`src/rtl/memory_arbiter_if.sv`:
```
// Cache/RAM bus bundle for the memory arbiter: icache and dcache request ports plus the RAM port.
interface memory_arbiter_if;
    logic        iREN;
    logic [31:0] iaddr;
    logic        iwait;
    logic [31:0] iload;
    logic        dREN;
    logic        dWEN;
    logic [31:0] daddr;
    logic [31:0] dstore;
    logic        dwait;
    logic [31:0] dload;
    logic        ramREN;
    logic        ramWEN;
    logic [31:0] ramaddr;
    logic [31:0] ramstore;
    logic [31:0] ramload;
    logic [1:0]  ramstate;

    // Arbiter side
    modport slave (
        input  iREN, iaddr, dREN, dWEN, daddr, dstore, ramload, ramstate,
        output iwait, iload, dwait, dload, ramREN, ramWEN, ramaddr, ramstore
    );

    // Caches and RAM side
    modport master (
        output iREN, iaddr, dREN, dWEN, daddr, dstore, ramload, ramstate,
        input  iwait, iload, dwait, dload, ramREN, ramWEN, ramaddr, ramstore
    );
endinterface

```
`src/rtl/memory_arbiter.sv`:
```
// Arbitrates a single RAM port between icache and dcache; dcache has priority
// unless the icache has been passed over STARVE_MAX consecutive times.
module memory_arbiter #(
    parameter int unsigned STARVE_MAX = 7
) (
    input  logic                  CLK,
    input  logic                  nRST,
    memory_arbiter_if.slave       bus,
    output logic                  memerr,
    output logic [2:0]            starve_ct
);

    localparam int unsigned CT_W = 3;
    localparam logic [CT_W-1:0] STARVE_LIM = CT_W'(STARVE_MAX);
    localparam logic [1:0] RAM_ACCESS = 2'd2;
    localparam logic [1:0] RAM_ERROR  = 2'd3;

    typedef enum logic [1:0] {
        IDLE  = 2'd0,
        DSERV = 2'd1,
        ISERV = 2'd2
    } state_e;

    state_e            state_q, state_d;
    logic              memerr_q, memerr_d;
    logic [CT_W-1:0]   starve_q, starve_d;

    logic ram_done;
    logic ram_err;
    logic d_req;
    logic i_starved;

    assign ram_done  = (bus.ramstate == RAM_ACCESS) || (bus.ramstate == RAM_ERROR);
    assign ram_err   = (bus.ramstate == RAM_ERROR);
    assign d_req     = bus.dREN | bus.dWEN;
    assign i_starved = bus.iREN && (starve_q == STARVE_LIM);

    assign bus.iload = bus.ramload;
    assign bus.dload = bus.ramload;
    assign memerr    = memerr_q;
    assign starve_ct = starve_q;

    always_ff @(posedge CLK or negedge nRST) begin
        if (!nRST) begin
            state_q  <= IDLE;
            memerr_q <= 1'b0;
            starve_q <= '0;
        end else begin
            state_q  <= state_d;
            memerr_q <= memerr_d;
            starve_q <= starve_d;
        end
    end

    // Next state, RAM steering and stall generation; FREE/BUSY simply hold.
    always_comb begin
        state_d      = state_q;
        memerr_d     = memerr_q;
        starve_d     = starve_q;
        bus.iwait    = 1'b1;
        bus.dwait    = 1'b1;
        bus.ramREN   = 1'b0;
        bus.ramWEN   = 1'b0;
        bus.ramaddr  = '0;
        bus.ramstore = '0;

        case (state_q)
            IDLE: begin
                if (d_req && !i_starved) begin
                    state_d = DSERV;
                end else if (bus.iREN) begin
                    state_d = ISERV;
                end
            end

            DSERV: begin
                bus.ramaddr  = bus.daddr;
                bus.ramstore = bus.dstore;
                bus.ramWEN   = bus.dWEN;
                bus.ramREN   = bus.dREN & ~bus.dWEN;
                if (!d_req) begin
                    state_d = IDLE;
                end else if (ram_done) begin
                    bus.dwait = 1'b0;
                    state_d   = IDLE;
                    memerr_d  = memerr_q | ram_err;
                    if (!bus.iREN) begin
                        starve_d = '0;
                    end else if (starve_q != STARVE_LIM) begin
                        starve_d = starve_q + CT_W'(1);
                    end
                end
            end

            ISERV: begin
                bus.ramaddr = bus.iaddr;
                bus.ramREN  = bus.iREN;
                if (!bus.iREN) begin
                    state_d = IDLE;
                end else if (ram_done) begin
                    bus.iwait = 1'b0;
                    state_d   = IDLE;
                    memerr_d  = memerr_q | ram_err;
                    starve_d  = '0;
                end
            end

            default: state_d = IDLE;
        endcase
    end

endmodule

```
`src/flat_wrapper.sv`:
```
// flat-port wrapper written by rule: the top's interface ports become plain ports
module memory_arbiter_flat 
#(
    parameter int unsigned STARVE_MAX = 7
)
  (CLK, nRST, memerr, starve_ct, bus_iREN, bus_iaddr, bus_dREN, bus_dWEN, bus_daddr, bus_dstore, bus_ramload, bus_ramstate, bus_iwait, bus_iload, bus_dwait, bus_dload, bus_ramREN, bus_ramWEN, bus_ramaddr, bus_ramstore);
  memory_arbiter_if bus_i ();
  input  logic CLK;
  input  logic nRST;
  output logic memerr;
  output logic [2:0] starve_ct;
  input wire logic [$bits(bus_i.iREN)-1:0] bus_iREN;
  input wire logic [$bits(bus_i.iaddr)-1:0] bus_iaddr;
  input wire logic [$bits(bus_i.dREN)-1:0] bus_dREN;
  input wire logic [$bits(bus_i.dWEN)-1:0] bus_dWEN;
  input wire logic [$bits(bus_i.daddr)-1:0] bus_daddr;
  input wire logic [$bits(bus_i.dstore)-1:0] bus_dstore;
  input wire logic [$bits(bus_i.ramload)-1:0] bus_ramload;
  input wire logic [$bits(bus_i.ramstate)-1:0] bus_ramstate;
  output wire logic [$bits(bus_i.iwait)-1:0] bus_iwait;
  output wire logic [$bits(bus_i.iload)-1:0] bus_iload;
  output wire logic [$bits(bus_i.dwait)-1:0] bus_dwait;
  output wire logic [$bits(bus_i.dload)-1:0] bus_dload;
  output wire logic [$bits(bus_i.ramREN)-1:0] bus_ramREN;
  output wire logic [$bits(bus_i.ramWEN)-1:0] bus_ramWEN;
  output wire logic [$bits(bus_i.ramaddr)-1:0] bus_ramaddr;
  output wire logic [$bits(bus_i.ramstore)-1:0] bus_ramstore;
  assign bus_i.iREN = bus_iREN;
  assign bus_i.iaddr = bus_iaddr;
  assign bus_i.dREN = bus_dREN;
  assign bus_i.dWEN = bus_dWEN;
  assign bus_i.daddr = bus_daddr;
  assign bus_i.dstore = bus_dstore;
  assign bus_i.ramload = bus_ramload;
  assign bus_i.ramstate = bus_ramstate;
  assign bus_iwait = bus_i.iwait;
  assign bus_iload = bus_i.iload;
  assign bus_dwait = bus_i.dwait;
  assign bus_dload = bus_i.dload;
  assign bus_ramREN = bus_i.ramREN;
  assign bus_ramWEN = bus_i.ramWEN;
  assign bus_ramaddr = bus_i.ramaddr;
  assign bus_ramstore = bus_i.ramstore;
  memory_arbiter #(.STARVE_MAX(STARVE_MAX)) u_core (.CLK(CLK), .nRST(nRST), .bus(bus_i), .memerr(memerr), .starve_ct(starve_ct));
endmodule
```
`config.mk`:
```
export PLATFORM = ihp-sg13g2
export DESIGN_NAME = memory_arbiter_flat
export DESIGN_NICKNAME = d
export VERILOG_FILES = /design/src/rtl/memory_arbiter_if.sv /design/src/rtl/memory_arbiter.sv /design/src/flat_wrapper.sv
export SDC_FILE = /design/constraint.sdc
export NUM_CORES = 1
export LEC_CHECK = 0
export BUFFER_PORTS_ARGS = -buffer_cell sg13g2_buf_4
export CORE_MARGIN = 20
export CORE_UTILIZATION = 29
export CTS_CLUSTER_DIAMETER = 30
export DETAILED_ROUTE_END_ITERATION = 7
export GPL_TIMING_DRIVEN = 0
export PLACE_DENSITY = 0.84
export SLEW_MARGIN = 20
export SYNTH_ARGS = -nofsm -noshare
export SYNTH_HDL_FRONTEND = slang
export SYNTH_SLANG_ARGS = --single-unit
export TNS_END_PERCENT = 5
```
`constraint.sdc`:
```
create_clock -name CLK -period 1 [get_ports CLK]
set_input_delay 0 -clock CLK [delete_from_list [all_inputs] [get_ports CLK]]
set_output_delay 0 -clock CLK [all_outputs]
set_load 0.05 [all_outputs]
```
`ihp-sg13g2_excerpts/config.mk`:
```
# Some lines of ihp-sg13g2/config.mk
# The design's config.mk overrides what is set with ?=.
export DONT_USE_CELLS += \
sg13g2_lgcp_1 \
sg13g2_sighold \
sg13g2_slgcp_1 \
sg13g2_dfrbp_2
export IO_PLACER_V ?= Metal2
export IO_PLACER_H ?= Metal3
export CORE_MARGIN ?= 17.5
export PLACE_DENSITY ?= 0.65
export MIN_ROUTING_LAYER    ?= Metal2
export MAX_ROUTING_LAYER    ?= Metal5
```
`ihp-sg13g2_excerpts/tech.lef`:
```
# Some lines of ihp-sg13g2/lef/sg13g2_tech.lef
LAYER Metal2
  TYPE ROUTING ;
  DIRECTION VERTICAL ;
  PITCH 0.48 ;
  WIDTH 0.20 ;
END Metal2
LAYER Metal3
  TYPE ROUTING ;
  DIRECTION HORIZONTAL ;
  PITCH 0.42 ;
  WIDTH 0.20 ;
END Metal3
LAYER Metal4
  TYPE ROUTING ;
  DIRECTION VERTICAL ;
  PITCH 0.48 ;
  WIDTH 0.20 ;
END Metal4
LAYER Metal5
  TYPE ROUTING ;
  DIRECTION HORIZONTAL ;
  PITCH 0.42 ;
  WIDTH 0.20 ;
END Metal5
# Some lines of ihp-sg13g2/lef/sg13g2_stdcell.lef
SITE CoreSite
  CLASS CORE ;
  SIZE 0.48 BY 3.78 ;
END CoreSite
```
`ihp-sg13g2_excerpts/setRC.tcl`:
```
# Some lines of ihp-sg13g2/setRC.tcl
# Resistance in kohm and capacitance in pF, per um of wire. Final timing uses extracted values instead.
set_layer_rc -layer Metal2 -resistance 2.53519E-03 -capacitance 1.69121E-04
set_layer_rc -layer Metal3 -resistance 1.54329E-03 -capacitance 1.82832E-04
set_layer_rc -layer Metal4 -resistance 6.31424E-04 -capacitance 1.66454E-04
set_layer_rc -layer Metal5 -resistance 6.84051E-04 -capacitance 8.57431E-05
set_wire_rc -signal -resistance 2.07259E-03 -capacitance 1.73072E-04
set_wire_rc -clock -resistance 2.48603E-03 -capacitance 1.44812E-04
```
`ihp-sg13g2_excerpts/cells.lib`:
```
/* An excerpt, not the whole library; the values are those that the flow read. Cells: for some kinds
   of gate, the type with the most total area after synthesis of the first run. It also covers part
   of the worst setup path after layout of the first run. Delay tables are given for some arcs of
   that path. Where several tables fit an arc's edges, the slowest sets its delay; tables that set
   no delay on this path are left out. Further tables are examples, with their first few index
   points only. Other cells, attributes and tables are omitted. */
/* ihp-sg13g2/lib/sg13g2_stdcell_typ_1p20V_25C.lib */
library (sg13g2_stdcell_typ_1p20V_25C) {
  delay_model : table_lookup;
  capacitive_load_unit (1,pf);
  leakage_power_unit : "1pW";
  time_unit : "1ns";
  voltage_unit : "1V";
  nom_temperature : 25;
  nom_voltage : 1.2;
  operating_conditions (sg13g2_stdcell_typ_1p20V_25C) {
    process : 1;
    temperature : 25;
    voltage : 1.2;
  }
  power_lut_template (POWER_7x7ds1) {
    variable_1 : input_transition_time;
    variable_2 : total_output_net_capacitance;
  }
  lu_table_template (TIMING_DELAY_7x7ds1) {
    variable_1 : input_net_transition;
    variable_2 : total_output_net_capacitance;
  }
  cell (sg13g2_a22oi_1) {
    area : 10.8486;
    cell_leakage_power : 138.865;
    pin (Y) {
      direction : "output";
      function : "!((A1*A2)+(B1*B2))";
      timing () {
        related_pin : "A2";
        timing_sense : negative_unate;
        timing_type : combinational;
        when : "(A1 * B1)";
        cell_fall (TIMING_DELAY_7x7ds1) {
          index_1 ("0.0186, 0.0966, 0.174, 0.3294, 0.6408, 1.263, 2.5074");
          index_2 ("0.001, 0.0234, 0.039, 0.0648, 0.108, 0.18, 0.3");
          values ( \
            "0.0483823, 0.143352, 0.207556, 0.313234, 0.489833, 0.783476, 1.27286", \
            "0.0785711, 0.180684, 0.24529, 0.35105, 0.527692, 0.821877, 1.31111", \
            "0.0991092, 0.213344, 0.280313, 0.387183, 0.563914, 0.857796, 1.34772", \
            "0.128457, 0.267354, 0.341973, 0.455268, 0.635353, 0.929886, 1.41931", \
            "0.169431, 0.35269, 0.443231, 0.572798, 0.768603, 1.07312, 1.56514", \
            "0.22376, 0.479604, 0.596449, 0.759849, 0.99071, 1.33081, 1.84813", \
            "0.296955, 0.653392, 0.818748, 1.03711, 1.3335, 1.7479, 2.33821" \
          );
        }
      }
    }
    pin (A1) {
      direction : "input";
      capacitance : 0.00310361;
    }
    pin (A2) {
      direction : "input";
      capacitance : 0.00309569;
    }
    pin (B1) {
      direction : "input";
      capacitance : 0.00303787;
    }
    pin (B2) {
      direction : "input";
      capacitance : 0.00301539;
    }
  }
  cell (sg13g2_and2_1) {
    area : 9.072;
    cell_leakage_power : 137.61;
    pin (X) {
      direction : "output";
      function : "(A*B)";
    }
    pin (A) {
      direction : "input";
      capacitance : 0.00254256;
    }
    pin (B) {
      direction : "input";
      capacitance : 0.00253612;
    }
  }
  cell (sg13g2_buf_1) {
    area : 7.2576;
    cell_leakage_power : 110.317;
    pin (X) {
      direction : "output";
      function : "A";
      internal_power () {
        related_pin : "A";
        rise_power (POWER_7x7ds1) {
          index_1 ("0.0186, 0.0966");
          index_2 ("0.001, 0.0234, 0.039");
          values ( \
            "0.00571442, 0.00612442, 0.00611389", \
            "0.00544305, 0.00577911, 0.00585591" \
          );
        }
      }
    }
    pin (A) {
      direction : "input";
      capacitance : 0.00226339;
    }
  }
  cell (sg13g2_buf_4) {
    area : 14.5152;
    pin (X) {
      direction : "output";
      function : "A";
      timing () {
        related_pin : "A";
        timing_sense : positive_unate;
        timing_type : combinational;
        cell_fall (TIMING_DELAY_7x7ds1) {
          index_1 ("0.0186, 0.0966, 0.174, 0.3294, 0.6408, 1.263, 2.5074");
          index_2 ("0.001, 0.0936, 0.156, 0.2592, 0.432, 0.72, 1.2");
          values ( \
            "0.0624446, 0.126646, 0.162059, 0.219971, 0.3164, 0.47678, 0.744084", \
            "0.0998451, 0.165055, 0.200625, 0.258456, 0.354944, 0.515315, 0.782426", \
            "0.124525, 0.191821, 0.227359, 0.285247, 0.381483, 0.541902, 0.809068", \
            "0.159644, 0.231784, 0.267445, 0.325087, 0.421314, 0.581694, 0.848629", \
            "0.206049, 0.287523, 0.324136, 0.381138, 0.476863, 0.636349, 0.903047", \
            "0.260422, 0.356317, 0.393672, 0.451581, 0.546171, 0.704788, 0.970741", \
            "0.316414, 0.433542, 0.476436, 0.536923, 0.632485, 0.792146, 1.05667" \
          );
        }
      }
    }
    pin (A) {
      direction : "input";
      capacitance : 0.00370215;
    }
  }
  cell (sg13g2_dfrbpq_1) {
    area : 48.9888;
    cell_leakage_power : 510.516;
    pin (Q) {
      direction : "output";
      function : "IQ";
    }
    pin (CLK) {
      direction : "input";
      capacitance : 0.00276968;
    }
    pin (D) {
      direction : "input";
      capacitance : 0.00141962;
    }
    pin (RESET_B) {
      direction : "input";
      capacitance : 0.00508666;
    }
    ff (IQ,IQN) {
      clear : "RESET_B'";
      clocked_on : "CLK";
      next_state : "D";
    }
  }
  cell (sg13g2_inv_1) {
    area : 5.4432;
    cell_leakage_power : 63.0032;
    pin (Y) {
      direction : "output";
      function : "!(A)";
    }
    pin (A) {
      direction : "input";
      capacitance : 0.00286745;
    }
  }
  cell (sg13g2_nor2b_2) {
    area : 12.7008;
    pin (Y) {
      direction : "output";
      function : "!(A+!B_N)";
      timing () {
        related_pin : "A";
        timing_sense : negative_unate;
        timing_type : combinational;
        cell_rise (TIMING_DELAY_7x7ds1) {
          index_1 ("0.0186, 0.0966, 0.174, 0.3294, 0.6408, 1.263, 2.5074");
          index_2 ("0.001, 0.0468, 0.078, 0.1296, 0.216, 0.36, 0.6");
          values ( \
            "0.0307219, 0.166918, 0.257092, 0.405377, 0.653767, 1.06762, 1.75655", \
            "0.0513053, 0.202243, 0.292557, 0.441398, 0.690123, 1.10406, 1.79484", \
            "0.0617032, 0.235822, 0.327424, 0.476224, 0.724669, 1.13937, 1.82792", \
            "0.0761514, 0.293664, 0.394833, 0.548381, 0.797729, 1.21153, 1.90119", \
            "0.0947806, 0.380969, 0.505954, 0.681406, 0.944173, 1.36145, 2.05083", \
            "0.118572, 0.500238, 0.662401, 0.883606, 1.19224, 1.64553, 2.34493", \
            "0.148311, 0.654464, 0.874507, 1.16672, 1.56439, 2.11179, 2.89584" \
          );
        }
      }
    }
    pin (A) {
      direction : "input";
      capacitance : 0.00567165;
    }
    pin (B_N) {
      direction : "input";
      capacitance : 0.00268047;
    }
  }
}
```
# Yosys cells after proc, flatten, opt, wreduce, memory -nomap -nowiden
# Index checks and enable logic that the tools add are counted.
[totals]
input_bits = 135
ff_bits = 6
[classes]
n_addsub = 1
eq_ne = 12
bitwise = 4
n_mux = 26
reduce_logical = 8
[op_table]
columns = ["cell", "count"]
rows = [
  ["$pmux 32 s2", 1],
  ["$mux 32", 1],
  ["$mux 3", 6],
  ["$mux 2", 5],
  ["$mux 1", 9],
  ["$eq 2x2->1 const B", 3],
  ["$ne 2x1->1 const B", 3],
  ["$ne 3x2->1 const B", 2],
  ["$pmux 2 s3", 1],
  ["$pmux 3 s2", 1],
  ["$reduce_and 6->1", 1],
  ["$pmux 1 s2", 2],
  ["$add 3x1->3 const B", 1],
  ["$eq 3x3->1 const B", 1],
  ["$ne 3x3->1 const B", 1],
  ["$reduce_and 3->1", 1],
  ["$eq 2x1->1 const B", 1],
  ["$logic_and 1x1->1", 2],
  ["$logic_not 2->1", 1],
  ["$ne 2x2->1 const B", 1],
  ["$or 1x1->1", 2],
  ["$reduce_bool 2->1", 1],
  ["$and 1x1->1", 1],
  ["$logic_not 1->1", 1],
  ["2 further kinds", 2],
]

# Longest topological paths before layout
# Gate-level depths: netlist of the first run.
[depth]
ltp_word = 6
mapped_depth = 6
depth_no_buf = 4

# Worst setup path before layout of the first run
# OpenSTA, ideal clock, no wires.
[synth_path]
path_type = "register to register"
start = "reg u_core.starve_q[0] (netlist: u_core.starve_ct[0])"
end = "reg u_core.starve_q[1] (netlist: u_core.starve_ct[1])"
t_arrival_ns = 0.883
path_stages_with_launch = 6
synth_period_minus_slack_ns = 1.002
t_required_ns = 0.880
slack_ns = -0.002
cell_sequence = "dfrbpq_1 buf_8 nand4_1 o21ai_1 a21oi_1 nand2_1"
[synth_between]
elab_chain_len = 6
elab_cells_between_ends = 9
cone_classes = "add/sub: 1; eq/ne: 2; mux: 5; reduce/logical: 1"
[synth_rtl]
columns = ["item", "line", "rtl"]
rows = [
  ["start: declaration", "memory_arbiter.sv:26", "logic [CT_W-1:0] starve_q, starve_d;"],
  ["start signal: assignment", "memory_arbiter.sv:51", "starve_q <= starve_d;"],
  ["$add 3x1->3", "memory_arbiter.sv:90", "starve_d = starve_q + CT_W'(1);"],
  ["$mux 3", "memory_arbiter.sv:89", "end else if (starve_q != STARVE_LIM) begin"],
  ["$mux 3", "memory_arbiter.sv:87", "if (!bus.iREN) begin"],
  ["$mux 3", "memory_arbiter.sv:83", "end else if (ram_done) begin"],
  ["$mux 3", "memory_arbiter.sv:81", "if (!d_req) begin"],
  ["$pmux 3 s2", "memory_arbiter.sv:67", "case (state_q)"],
]
# Several ways; a longest one is shown, not always the timed one. The select of a mux whose other input is x is not followed.
# A chain may end at the register's enable or synchronous reset.

# Worst setup path in the final report of the first run
[layout_path]
start = "reg u_core.state_q[0]"
end = "out bus_ramaddr[20]"
[layout_between]
elab_chain_len = 2
elab_cells_between_ends = 3
cone_classes = "eq/ne: 2; mux: 1"
[layout_rtl]
columns = ["item", "line", "rtl"]
rows = [
  ["start: declaration", "memory_arbiter.sv:24", "state_e state_q, state_d;"],
  ["start signal: assignment", "memory_arbiter.sv:49", "state_q <= state_d;"],
  ["$eq 2x2->1 / $eq 2x1->1 (equally long branches)", "memory_arbiter.sv:67", ""],
  ["$pmux 32 s2 *", "memory_arbiter.sv:67", ""],
  ["end: declaration", "flat_wrapper.sv:26", "output wire logic [$bits(bus_i.ramaddr)-1:0] bus_ramaddr;"],
]
# Every way passes the cells marked *; elsewhere a longest branch is shown, timed or not.

# The excerpt's cells in the synthesized netlist of the first run
[synth_cell_usage]
columns = ["cell_type", "count", "total_area_um2"]
rows = [
  ["buf_1", 65, 471.7],
  ["a22oi_1", 33, 358.0],
  ["and2_1", 34, 308.4],
  ["dfrbpq_1", 6, 293.9],
  ["inv_1", 36, 196.0],
  ["other types (16)", 50, 569.7],
  ["all cells", 224, 2197.8],
]

# Worst setup path after layout of the first run, arc by arc
# With extracted wires. A load is pins plus wire; the timer also models wire resistance, so a delay can differ from the table's value at that load.
[layout_launch]
path_type = "register to output"
launch_clock_arrival_ns = 0.1575
[layout_arcs]
columns = ["cell_type", "pins", "edges", "wire_delay_in_ns", "input_transition_ns", "fanout", "load_pF", "cell_delay_ns", "out_arrival_ns"]
rows = [
  ["dfrbpq_2", "CLK->Q", "rise->fall", 0.0000, 0.0333, 2, 0.0127, 0.1898, 0.3473],
  ["buf_4", "A->X", "fall->fall", 0.0002, 0.0328, 6, 0.0395, 0.0957, 0.4432],
  ["nor2b_2", "A->Y", "fall->rise", 0.0001, 0.0438, 5, 0.0284, 0.1214, 0.5648],
  ["buf_2", "A->X", "rise->rise", 0.0004, 0.1329, 3, 0.0255, 0.1432, 0.7084],
  ["buf_8", "A->X", "rise->rise", 0.0002, 0.0640, 8, 0.0416, 0.0937, 0.8023],
  ["a22oi_1", "A2->Y", "rise->fall", 0.0008, 0.0346, 1, 0.0085, 0.0870, 0.8901],
  ["inv_1", "A->Y", "fall->rise", 0.0001, 0.0731, 1, 0.0110, 0.0699, 0.9601],
  ["buf_8", "A->X", "rise->rise", 0.0001, 0.0603, 1, 0.0574, 0.0977, 1.0579],
]
[layout_capture]
t_arrival_ns = 1.0593
t_required_ns = 1.0000
slack_ns = -0.0593

==> results of run 1 <==
[worst max-delay path, stage by stage, from the launching register on]
cell	delay [ns]
dfrbpq_2	0.19
buf_4	0.10
nor2b_2	0.12
buf_2	0.14
buf_8	0.09
a22oi_1	0.09
inv_1	0.07
buf_8	0.10
[what timing repair did]
item	in CTS	in global routing
resized for setup	92	23
setup endpoints to repair	65	68
setup buffers	9	5
pin swaps	20	21
[cell type report]
type,instances,share of cell area
repair buffers,263,0.658
multi-input cells,103,0.154
plain buffers,77,0.106
flip-flops and latches,6,0.0443
inverters,36,0.0298
clock buffers,4,0.00752
[metrics by stage]
step            util  worst slack (ns)
2_1_floorplan      -            0.0467
3_3_place_gp   0.779            0.0944
3_5_place_dp   0.792            -0.307
4_1_cts        0.915           -0.0523
5_1_grt        0.934            -0.103
6_report       0.934           -0.0593
[sequential cells by signal, summed over array words and instances, names as in the netlist]
name	count
u_core.starve_ct	3
u_core.memerr	1
u_core.state_q	2
[kinds of logic (layout without fill, tap and decap cells)]
family,Yosys count,in the layout,share of synthesized area
and+or+nand+nor,61,61,0.257
buffers and inverters,115,380,0.401
AOI/OAI and AO/OA,42,42,0.208
DFF,6,6,0.134
[power by group]
| group | switching [mW] | internal [mW] | total (mW) |
|---|---|---|---|
| combinational | 2.10 | 1.99 | 4.09 |
| sequential | 0.0646 | 0.425 | 0.489 |
| clock | 0.0638 | 0.121 | 0.184 |
[metal layers]
metal	vias to the layer above	routed length (um)	global-route usage
Metal2	1299	8660	0.335
Metal1	1195	-	-
Metal5	-	0	0
Metal4	0	1070	0.00296
Metal3	170	8510	0.213
[synthesized netlist by cell type]
| cell type | n | area share |
|---|---|---|
| a21oi_1 | 1 | 0.0041 |
| or2_1 | 2 | 0.0083 |
| a221oi_1 | 2 | 0.013 |
| nand2b_1 | 2 | 0.0083 |
| buf_2 | 8 | 0.033 |
| nand3b_1 | 1 | 0.0058 |
| nand2_1 | 4 | 0.013 |
| nor2_1 | 2 | 0.0066 |
| and2_1 | 34 | 0.14 |
| inv_1 | 36 | 0.089 |
| nor2b_1 | 3 | 0.012 |
| nor4_1 | 2 | 0.0099 |
| nand3_1 | 5 | 0.021 |
| nand2b_2 | 1 | 0.0066 |
| dfrbpq_1 | 6 | 0.13 |
| buf_8 | 6 | 0.064 |
| buf_1 | 65 | 0.21 |
| nand4_1 | 5 | 0.025 |
| a21o_1 | 2 | 0.012 |
| o21ai_1 | 4 | 0.017 |
| a22oi_1 | 33 | 0.16 |
[how the worst max path moves through the flow]
stage | start | end | cells past startpoint
after floorplan | u_core.starve_ct[1]$_DFFE_PN0P_ | u_core.starve_ct[1]$_DFFE_PN0P_ | 4
after global placement | u_core.state_q[1]$_DFFE_PN0P_ | u_core.starve_ct[0]$_DFFE_PN0P_ | 5
after detailed placement | u_core.state_q[0]$_DFFE_PN0P_ | bus_ramstore[27] | 8
after CTS | u_core.state_q[0]$_DFFE_PN0P_ | bus_dwait | 8
after global routing | u_core.state_q[0]$_DFFE_PN0P_ | bus_ramaddr[12] | 7
final | u_core.state_q[0]$_DFFE_PN0P_ | bus_ramaddr[20] | 7
[cells in the final DEF, fill, tap and decap left out, types with 3 or more instances in the layout]
master	count
a22oi_1	33
and2_1	28
and2_2	6
buf_1	76
buf_16	6
buf_2	8
buf_4	185
buf_8	69
dfrbpq_1	3
dfrbpq_2	3
inv_1	33
inv_2	3
nand2_1	4
nand3_1	5
nand4_1	5
o21ai_1	4
==> results.json, run 1 <==
{
  "status": "complete, but fails checks",
  "violations": "negative setup slack",
  "dp_cells": 473,
  "hold_viol": 0,
  "cts_sinks": 6,
  "port_buffers": 236,
  "cts_buffer_depth": 2,
  "cts_tree": "done",
  "grt-ovfl-total": 0,
  "period_share": 1.06,
  "tns_ns": -1.05,
  "routabilityCongestion": 0.667,
  "multiInputGateArea_mm2": 0.00104,
  "start_kind": "flip-flop",
  "ir_drop_mv": 8.75,
  "cts_root_buffer": "buf_4",
  "yosysWarningCount": 1,
  "grt_antenna_before_repair": 0,
  "finalSetupViolations": 50,
  "drt-pass1-iter-count": 5,
  "wire_per_inst_um": 37.3,
  "fin_skew_ns": 0.000415,
  "worst_slew_pin_slew_ns": 0.228,
  "layout-drive-gt1-share": 0.579,
  "finalPower_mw": 4.77,
  "powerDensity_mw_per_mm2": 706,
  "design.core.area_mm2": 0.00722,
  "hpwl_um": 13200,
  "maxCapViolations": 0,
  "ant_nets": 0,
  "avgViaCountPerCell": 5.45,
  "synth.distinct_cells": 21,
  "ctsHoldBuffers": 0,
  "endpoint_kind": "output port",
  "track_usage": 0.134,
  "fill_cells": 165,
  "ys_ff_latch": 6,
  "r2r_slack_ns": 0,
  "die_x_um": 127,
  "crit-reg2reg-launch": "u_core.starve_ct[0]$_DFFE_PN0P_",
  "fin_area_mm2": 0.00675,
  "grt_max_degree": 9,
  "layout.cells.non_filler": 489,
  "drc": 0,
  "worstPathArrival_ns": 1.06,
  "hold_end": "u_core.memerr$_DFFE_PN0P_",
  "diodes": 0,
  "crit_type": "flip-flop to output port",
  "setup_slack_ns": -0.0593,
  "cp.required_ns": 1.00,
  "hold_class": "primary input to flip-flop",
  "netlist_area_mm2": 0.00220,
  "wirelength_um": 18200,
  "grt_pass1_vias": 2424,
  "num_tap_cells": 0,
  "reg2reg_depth": 6,
  "grt_first_pass_wirelength_um": 22400,
  "fin_crit_ns": 1.06,
  "syn_to_final_growth_pct": 207,
  "clk_latency_ns": 0.16,
  "clk_pin_slew_ns": 0.03,
  "rsz0062_at_grt": "yes",
  "hp-start": "bus_ramstate[0]",
  "die-area_mm2": 0.0161,
  "ys_seq_area_frac": 0.134,
  "slew_headroom": 0.909,
  "worst_hold_slack_ns": 0.0360,
  "drv_slew": 0,
  "whs_path_depth": 2,
  "fmax_ghz": 0.944,
  "synth_fp_nets": 359,
  "io_pins": 271,
  "cp_max_fo": 8,
  "final-seq-area_um2": 299,
  "numCtsBuffers": 3,
  "syn_area_per_cell_um2": 9.82,
  "placed_cell_area_mm2": 0.00572,
  "drv_fanout": 0,
  "layout.nets": 625,
  "rows": 22,
  "syn_inst": 224,
  "drt_iter0_drc": 189,
  "cts_max_level": 1,
  "r2r-end": "u_core.starve_ct[1]$_DFFE_PN0P_",
  "die_y_um": 127,
  "num_vias": 2664,
  "initial_core_util": 0.304,
  "p_leak_nw": 156
}
Note: power is estimated with default switching activity, not from simulation.
==> inputs of run 2 (changes only) <==
Settings changed: CORE_MARGIN 20 to 25.
==> results.json, run 2 (synthesis gave the netlist of run 1 again) <==
{
  "status": "complete, but fails checks",
  "violations": "negative setup slack",
  "mostFrequentLayoutCells": "buf_4 (179), buf_8 (79), buf_1 (77)",
  "r2r-end": "u_core.starve_ct[1]$_DFFE_PN0P_",
  "endpoint": "u_core.starve_ct[1]$_DFFE_PN0P_",
  "max_stage_delay_ns": 0.25,
  "dp_cells": 473,
  "cts_tree": "done",
  "fin_crit_ns": 1.19,
  "drt_iter0_drc": 292,
  "drv_slew": 0,
  "worst_slew_pin_slew_ns": 0.254,
  "num_tap_cells": 0,
  "worstPathArrival_ns": 1.23,
  "post-route-util": 0.953,
  "powerDensity_mw_per_mm2": 721,
  "grt_max_degree": 9,
  "drt-pass1-iter-count": 5,
  "dp_slack_ns": -0.315,
  "ir_drop_mv": 6.96,
  "maxCapViolations": 0,
  "cts_buffer_depth": 2,
  "fin_skew_ns": 0.00453,
  "avgViaCountPerCell": 5.87,
  "grt-ovfl-total": 0,
  "layout.nets": 628,
  "clk_latency_ns": 0.17,
  "design.core.area_mm2": 0.00719,
  "reg2reg_depth": 6,
  "cp.required_ns": 1.04,
  "die-area_mm2": 0.0188,
  "ant_nets": 0,
  "layout.cells.non_filler": 492,
  "fin_area_mm2": 0.00685,
  "r2r_slack_ns": -0.19,
  "crit_type": "flip-flop to flip-flop",
  "cpMostUsedCell": "buf_8",
  "cp_max_fo": 8,
  "slowest_stage": "o21ai_1",
  "final_common_cell": "buf_4",
  "grt_pass1_vias": 2636,
  "crit_path_start": "u_core.starve_ct[0]$_DFFE_PN0P_",
  "grt_first_pass_wirelength_um": 25400,
  "hpwl_um": 14500,
  "p_leak_nw": 158,
  "numCtsBuffers": 3,
  "track_usage": 0.127,
  "rsz0062_at_grt": "yes",
  "cts_sinks": 6,
  "die_x_um": 137,
  "layout-drive-gt1-share": 0.579,
  "port_buffers": 236,
  "cts_root_buffer": "buf_4",
  "drv_fanout": 0,
  "num_vias": 2886,
  "tns_ns": -5.81,
  "placed_cell_area_mm2": 0.00572,
  "fmax_ghz": 0.841,
  "setup_slack_ns": -0.190,
  "initial_core_util": 0.306,
  "drc": 0,
  "hold_class": "primary input to flip-flop",
  "syn_to_final_growth_pct": 211,
  "start_kind": "flip-flop",
  "largest_register_ffs": 3,
  "period_share": 1.19,
  "finalSetupViolations": 71,
  "routabilityCongestion": 0.702,
  "grt_antenna_before_repair": 0,
  "diodes": 0,
  "die_y_um": 137,
  "clk_pin_slew_ns": 0.04,
  "cts_max_level": 1,
  "crit-reg2reg-launch": "u_core.starve_ct[0]$_DFFE_PN0P_",
  "io_pins": 271,
  "wire_per_inst_um": 44.9,
  "hold_viol": 0,
  "rows": 22,
  "slew_headroom": 0.899,
  "wirelength_um": 22100,
  "endpoint_kind": "flip-flop",
  "path_cells": "buf_8, buf_8, nand4_1, o21ai_1, a21oi_1, nand2_1"
}
-- run 2: worst max-delay path: cells and delay by family (launching register included) --
kind                   cells  cell delay (ns)
AO/OA/AOI/OAI              2             0.39
AND/OR/NAND/NOR            2             0.31
flip-flops                 1             0.20
buffers and inverters      2             0.15
-- run 2: worst min-delay path by stage --
stage | from | end | cells past startpoint
finish | bus_ramstate[0] | u_core.memerr$_DFFE_PN0P_ | 2
global route | bus_ramstate[0] | u_core.memerr$_DFFE_PN0P_ | 2
CTS | bus_ramstate[1] | u_core.state_q[1]$_DFFE_PN0P_ | 2
detailed placement | bus_ramload[7] | bus_dload[7] | 2
global placement | bus_ramload[13] | bus_iload[13] | 2
floorplan | nRST | u_core.memerr$_DFFE_PN0P_ | 0
-- run 2: through the flow --
stage / total power, mW / hold slack, ns
floorplan: 2.30 / 0.0970
global placement: 3.51 / 0.154
detailed placement: 3.59 / 0.154
CTS: 4.56 / 0.0126
global route: 5.07 / 0.0222
finish: 4.94 / 0.0239
-- run 2: final cells by class --
| type | instances | area (um2) |
|---|---|---|
| Inverter | 36 | 207 |
| Sequential cell | 6 | 299 |
| Buffer | 79 | 802 |
| Multi-Input combinational cell | 103 | 1030 |
| Fill cell | 112 | 336 |
| Timing Repair Buffer | 264 | 4460 |
| Clock buffer | 4 | 50.8 |
-- run 2: routing by layer --
| metal | vias to the layer above | track usage | wire, um |
|---|---|---|---|
| Metal5 | - | 0 | 22 |
| Metal4 | 4 | 0.00378 | 2280 |
| Metal3 | 231 | 0.211 | 9720 |
| Metal2 | 1449 | 0.303 | 10100 |
| Metal1 | 1202 | - | - |
-- run 2: report_power, final --
group	switching (mW)	internal, mW	total, mW
combinational	2.20	2.03	4.24
clock	0.0832	0.121	0.204
sequential	0.0708	0.424	0.495
-- run 2: repair_timing --
action / 4_1_cts / 5_1_grt
resized for setup: 96 / 27
setup buffers: 12 / 3
hold buffers: 0 / 0
pin swaps: 20 / 12
gates cloned: 0 / 0
endpoints found under the setup margin: 65 / 72
==> inputs of run 3 (changes only) <==
Settings changed: RECOVER_POWER set to 50.
==> results.json, run 3 (synthesis gave the netlist of run 1 again) <==
{
  "status": "complete, but fails checks",
  "violations": "negative setup slack",
  "fin_skew_ns": 0.00490,
  "avgViaCountPerCell": 5.88,
  "endpoint_kind": "flip-flop",
  "final_common_cell": "buf_4",
  "clk_latency_ns": 0.17,
  "grt_max_degree": 9,
  "worst_hold_slack_ns": 0.0258,
  "layout.nets": 628,
  "port_buffers": 236,
  "worst_slew_pin_slew_ns": 0.243,
  "reg2reg_depth": 6,
  "drt_iter0_drc": 265,
  "slowest_stage": "o21ai_1",
  "ctsHoldBuffers": 0,
  "finalPower_mw": 4.89,
  "whs_path_depth": 2,
  "grt-ovfl-total": 0,
  "fin_area_mm2": 0.00660,
  "drv_slew": 0,
  "die-area_mm2": 0.0188,
  "layout.cells.non_filler": 492,
  "fin_crit_ns": 1.20,
  "grt_first_pass_wirelength_um": 25400,
  "path_cells": "buf_8, buf_8, nand4_1, o21ai_1, a21oi_1, nand2_1",
  "dp_cells": 473,
  "grt_pass1_vias": 2636,
  "syn_to_final_growth_pct": 200,
  "placed_cell_area_mm2": 0.00572,
  "num_tap_cells": 0,
  "rsz0062_at_grt": "yes",
  "hpwl_um": 14500,
  "setup_slack_ns": -0.195,
  "cts_buffer_depth": 2,
  "cpMostUsedCell": "buf_8",
  "drv_fanout": 0,
  "cts_root_buffer": "buf_4",
  "slew_headroom": 0.903,
  "largest_register_ffs": 3,
  "powerDensity_mw_per_mm2": 740,
  "start_kind": "flip-flop",
  "ir_drop_mv": 8.04,
  "cts_sinks": 6,
  "hold_class": "primary input to flip-flop",
  "finalSetupViolations": 71,
  "crit_type": "flip-flop to flip-flop",
  "track_usage": 0.127,
  "hold_end": "u_core.memerr$_DFFE_PN0P_",
  "ant_nets": 0,
  "num_vias": 2895,
  "fmax_ghz": 0.837,
  "hp-start": "bus_ramstate[0]",
  "die_y_um": 137,
  "max_stage_delay_ns": 0.25,
  "io_pins": 271,
  "cp_max_fo": 8,
  "cts_max_level": 1,
  "worstPathArrival_ns": 1.24,
  "crit-reg2reg-launch": "u_core.starve_ct[0]$_DFFE_PN0P_",
  "die_x_um": 137,
  "maxCapViolations": 0,
  "hold_viol": 0,
  "period_share": 1.20,
  "clk_pin_slew_ns": 0.04,
  "grt_antenna_before_repair": 0,
  "drc": 0,
  "r2r-end": "u_core.starve_ct[1]$_DFFE_PN0P_",
  "layout-drive-gt1-share": 0.510,
  "cp.required_ns": 1.04,
  "diodes": 0,
  "drt-pass1-iter-count": 4,
  "wirelength_um": 22100,
  "design.core.area_mm2": 0.00719,
  "cts_tree": "done",
  "r2r_slack_ns": -0.20,
  "mostFrequentLayoutCells": "buf_4 (145), buf_1 (111), buf_8 (79)",
  "numCtsBuffers": 3,
  "initial_core_util": 0.306,
  "routabilityCongestion": 0.702,
  "dp_slack_ns": -0.315,
  "p_leak_nw": 165,
  "wire_per_inst_um": 45.0,
  "rows": 22
}
run 3: cell count changes in the layout (fill, tap and decap cells not counted):
cell / delta
buf_4: -34
buf_1: +34
run 3: cell type report:
class	instances	area (um2)
Timing Repair Buffer	264	4210
Multi-Input combinational cell	103	1030
Buffer	79	802
Fill cell	142	582
Sequential cell	6	299
Inverter	36	207
Clock buffer	4	50.8
run 3: where the power goes:
part	switching (mW)	total, mW	internal (mW)
Combinational	2.20	4.19	1.99
Clock	0.0811	0.202	0.121
Sequential	0.0703	0.495	0.424
Total	2.35	4.89	2.54
run 3: worst max-delay path, delay by kind of cell (launching register included):
family / cells / cell delay [ns]
flops: 1 / 0.20
buf+inv: 2 / 0.15
simple gates: 2 / 0.31
compound gates: 2 / 0.40
run 3: layer usage:
layer | GRT usage | wire [um] | up-vias
Metal1 | - | - | 1202
Metal2 | 0.303 | 10100 | 1439
Metal3 | 0.211 | 9760 | 252
Metal4 | 0.00378 | 2230 | 2
Metal5 | 0 | 23 | -
run 3: how the worst max path moves through the flow:
stage | start | endpoint | slack [ns] | cells after the start
finish | u_core.starve_ct[0]$_DFFE_PN0P_ | u_core.starve_ct[1]$_DFFE_PN0P_ | -0.20 | 6
detailed placement | u_core.state_q[0]$_DFFE_PN0P_ | bus_ramstore[27] | -0.32 | 8
CTS | u_core.state_q[0]$_DFFE_PN0P_ | bus_ramstore[27] | -0.02 | 8
global placement | u_core.state_q[1]$_DFFE_PN0P_ | u_core.starve_ct[0]$_DFFE_PN0P_ | 0.09 | 5
floorplan | u_core.starve_ct[1]$_DFFE_PN0P_ | u_core.starve_ct[1]$_DFFE_PN0P_ | 0.05 | 4
global route | u_core.starve_ct[0]$_DFFE_PN0P_ | u_core.starve_ct[1]$_DFFE_PN0P_ | -0.23 | 6
run 3: timing repair:
item	in CTS	in global routing
hold endpoints to repair	0	0
gates resized for setup	96	27
setup endpoints to repair	65	72
pin swaps	20	12
setup buffers	12	3
run 3: metrics by stage:
step                 util  TNS [ns]
finish              0.919     -6.01
global route        0.919     -9.09
CTS                 0.927    -0.207
detailed placement  0.796     -6.36
global placement    0.783         0
floorplan               -         0
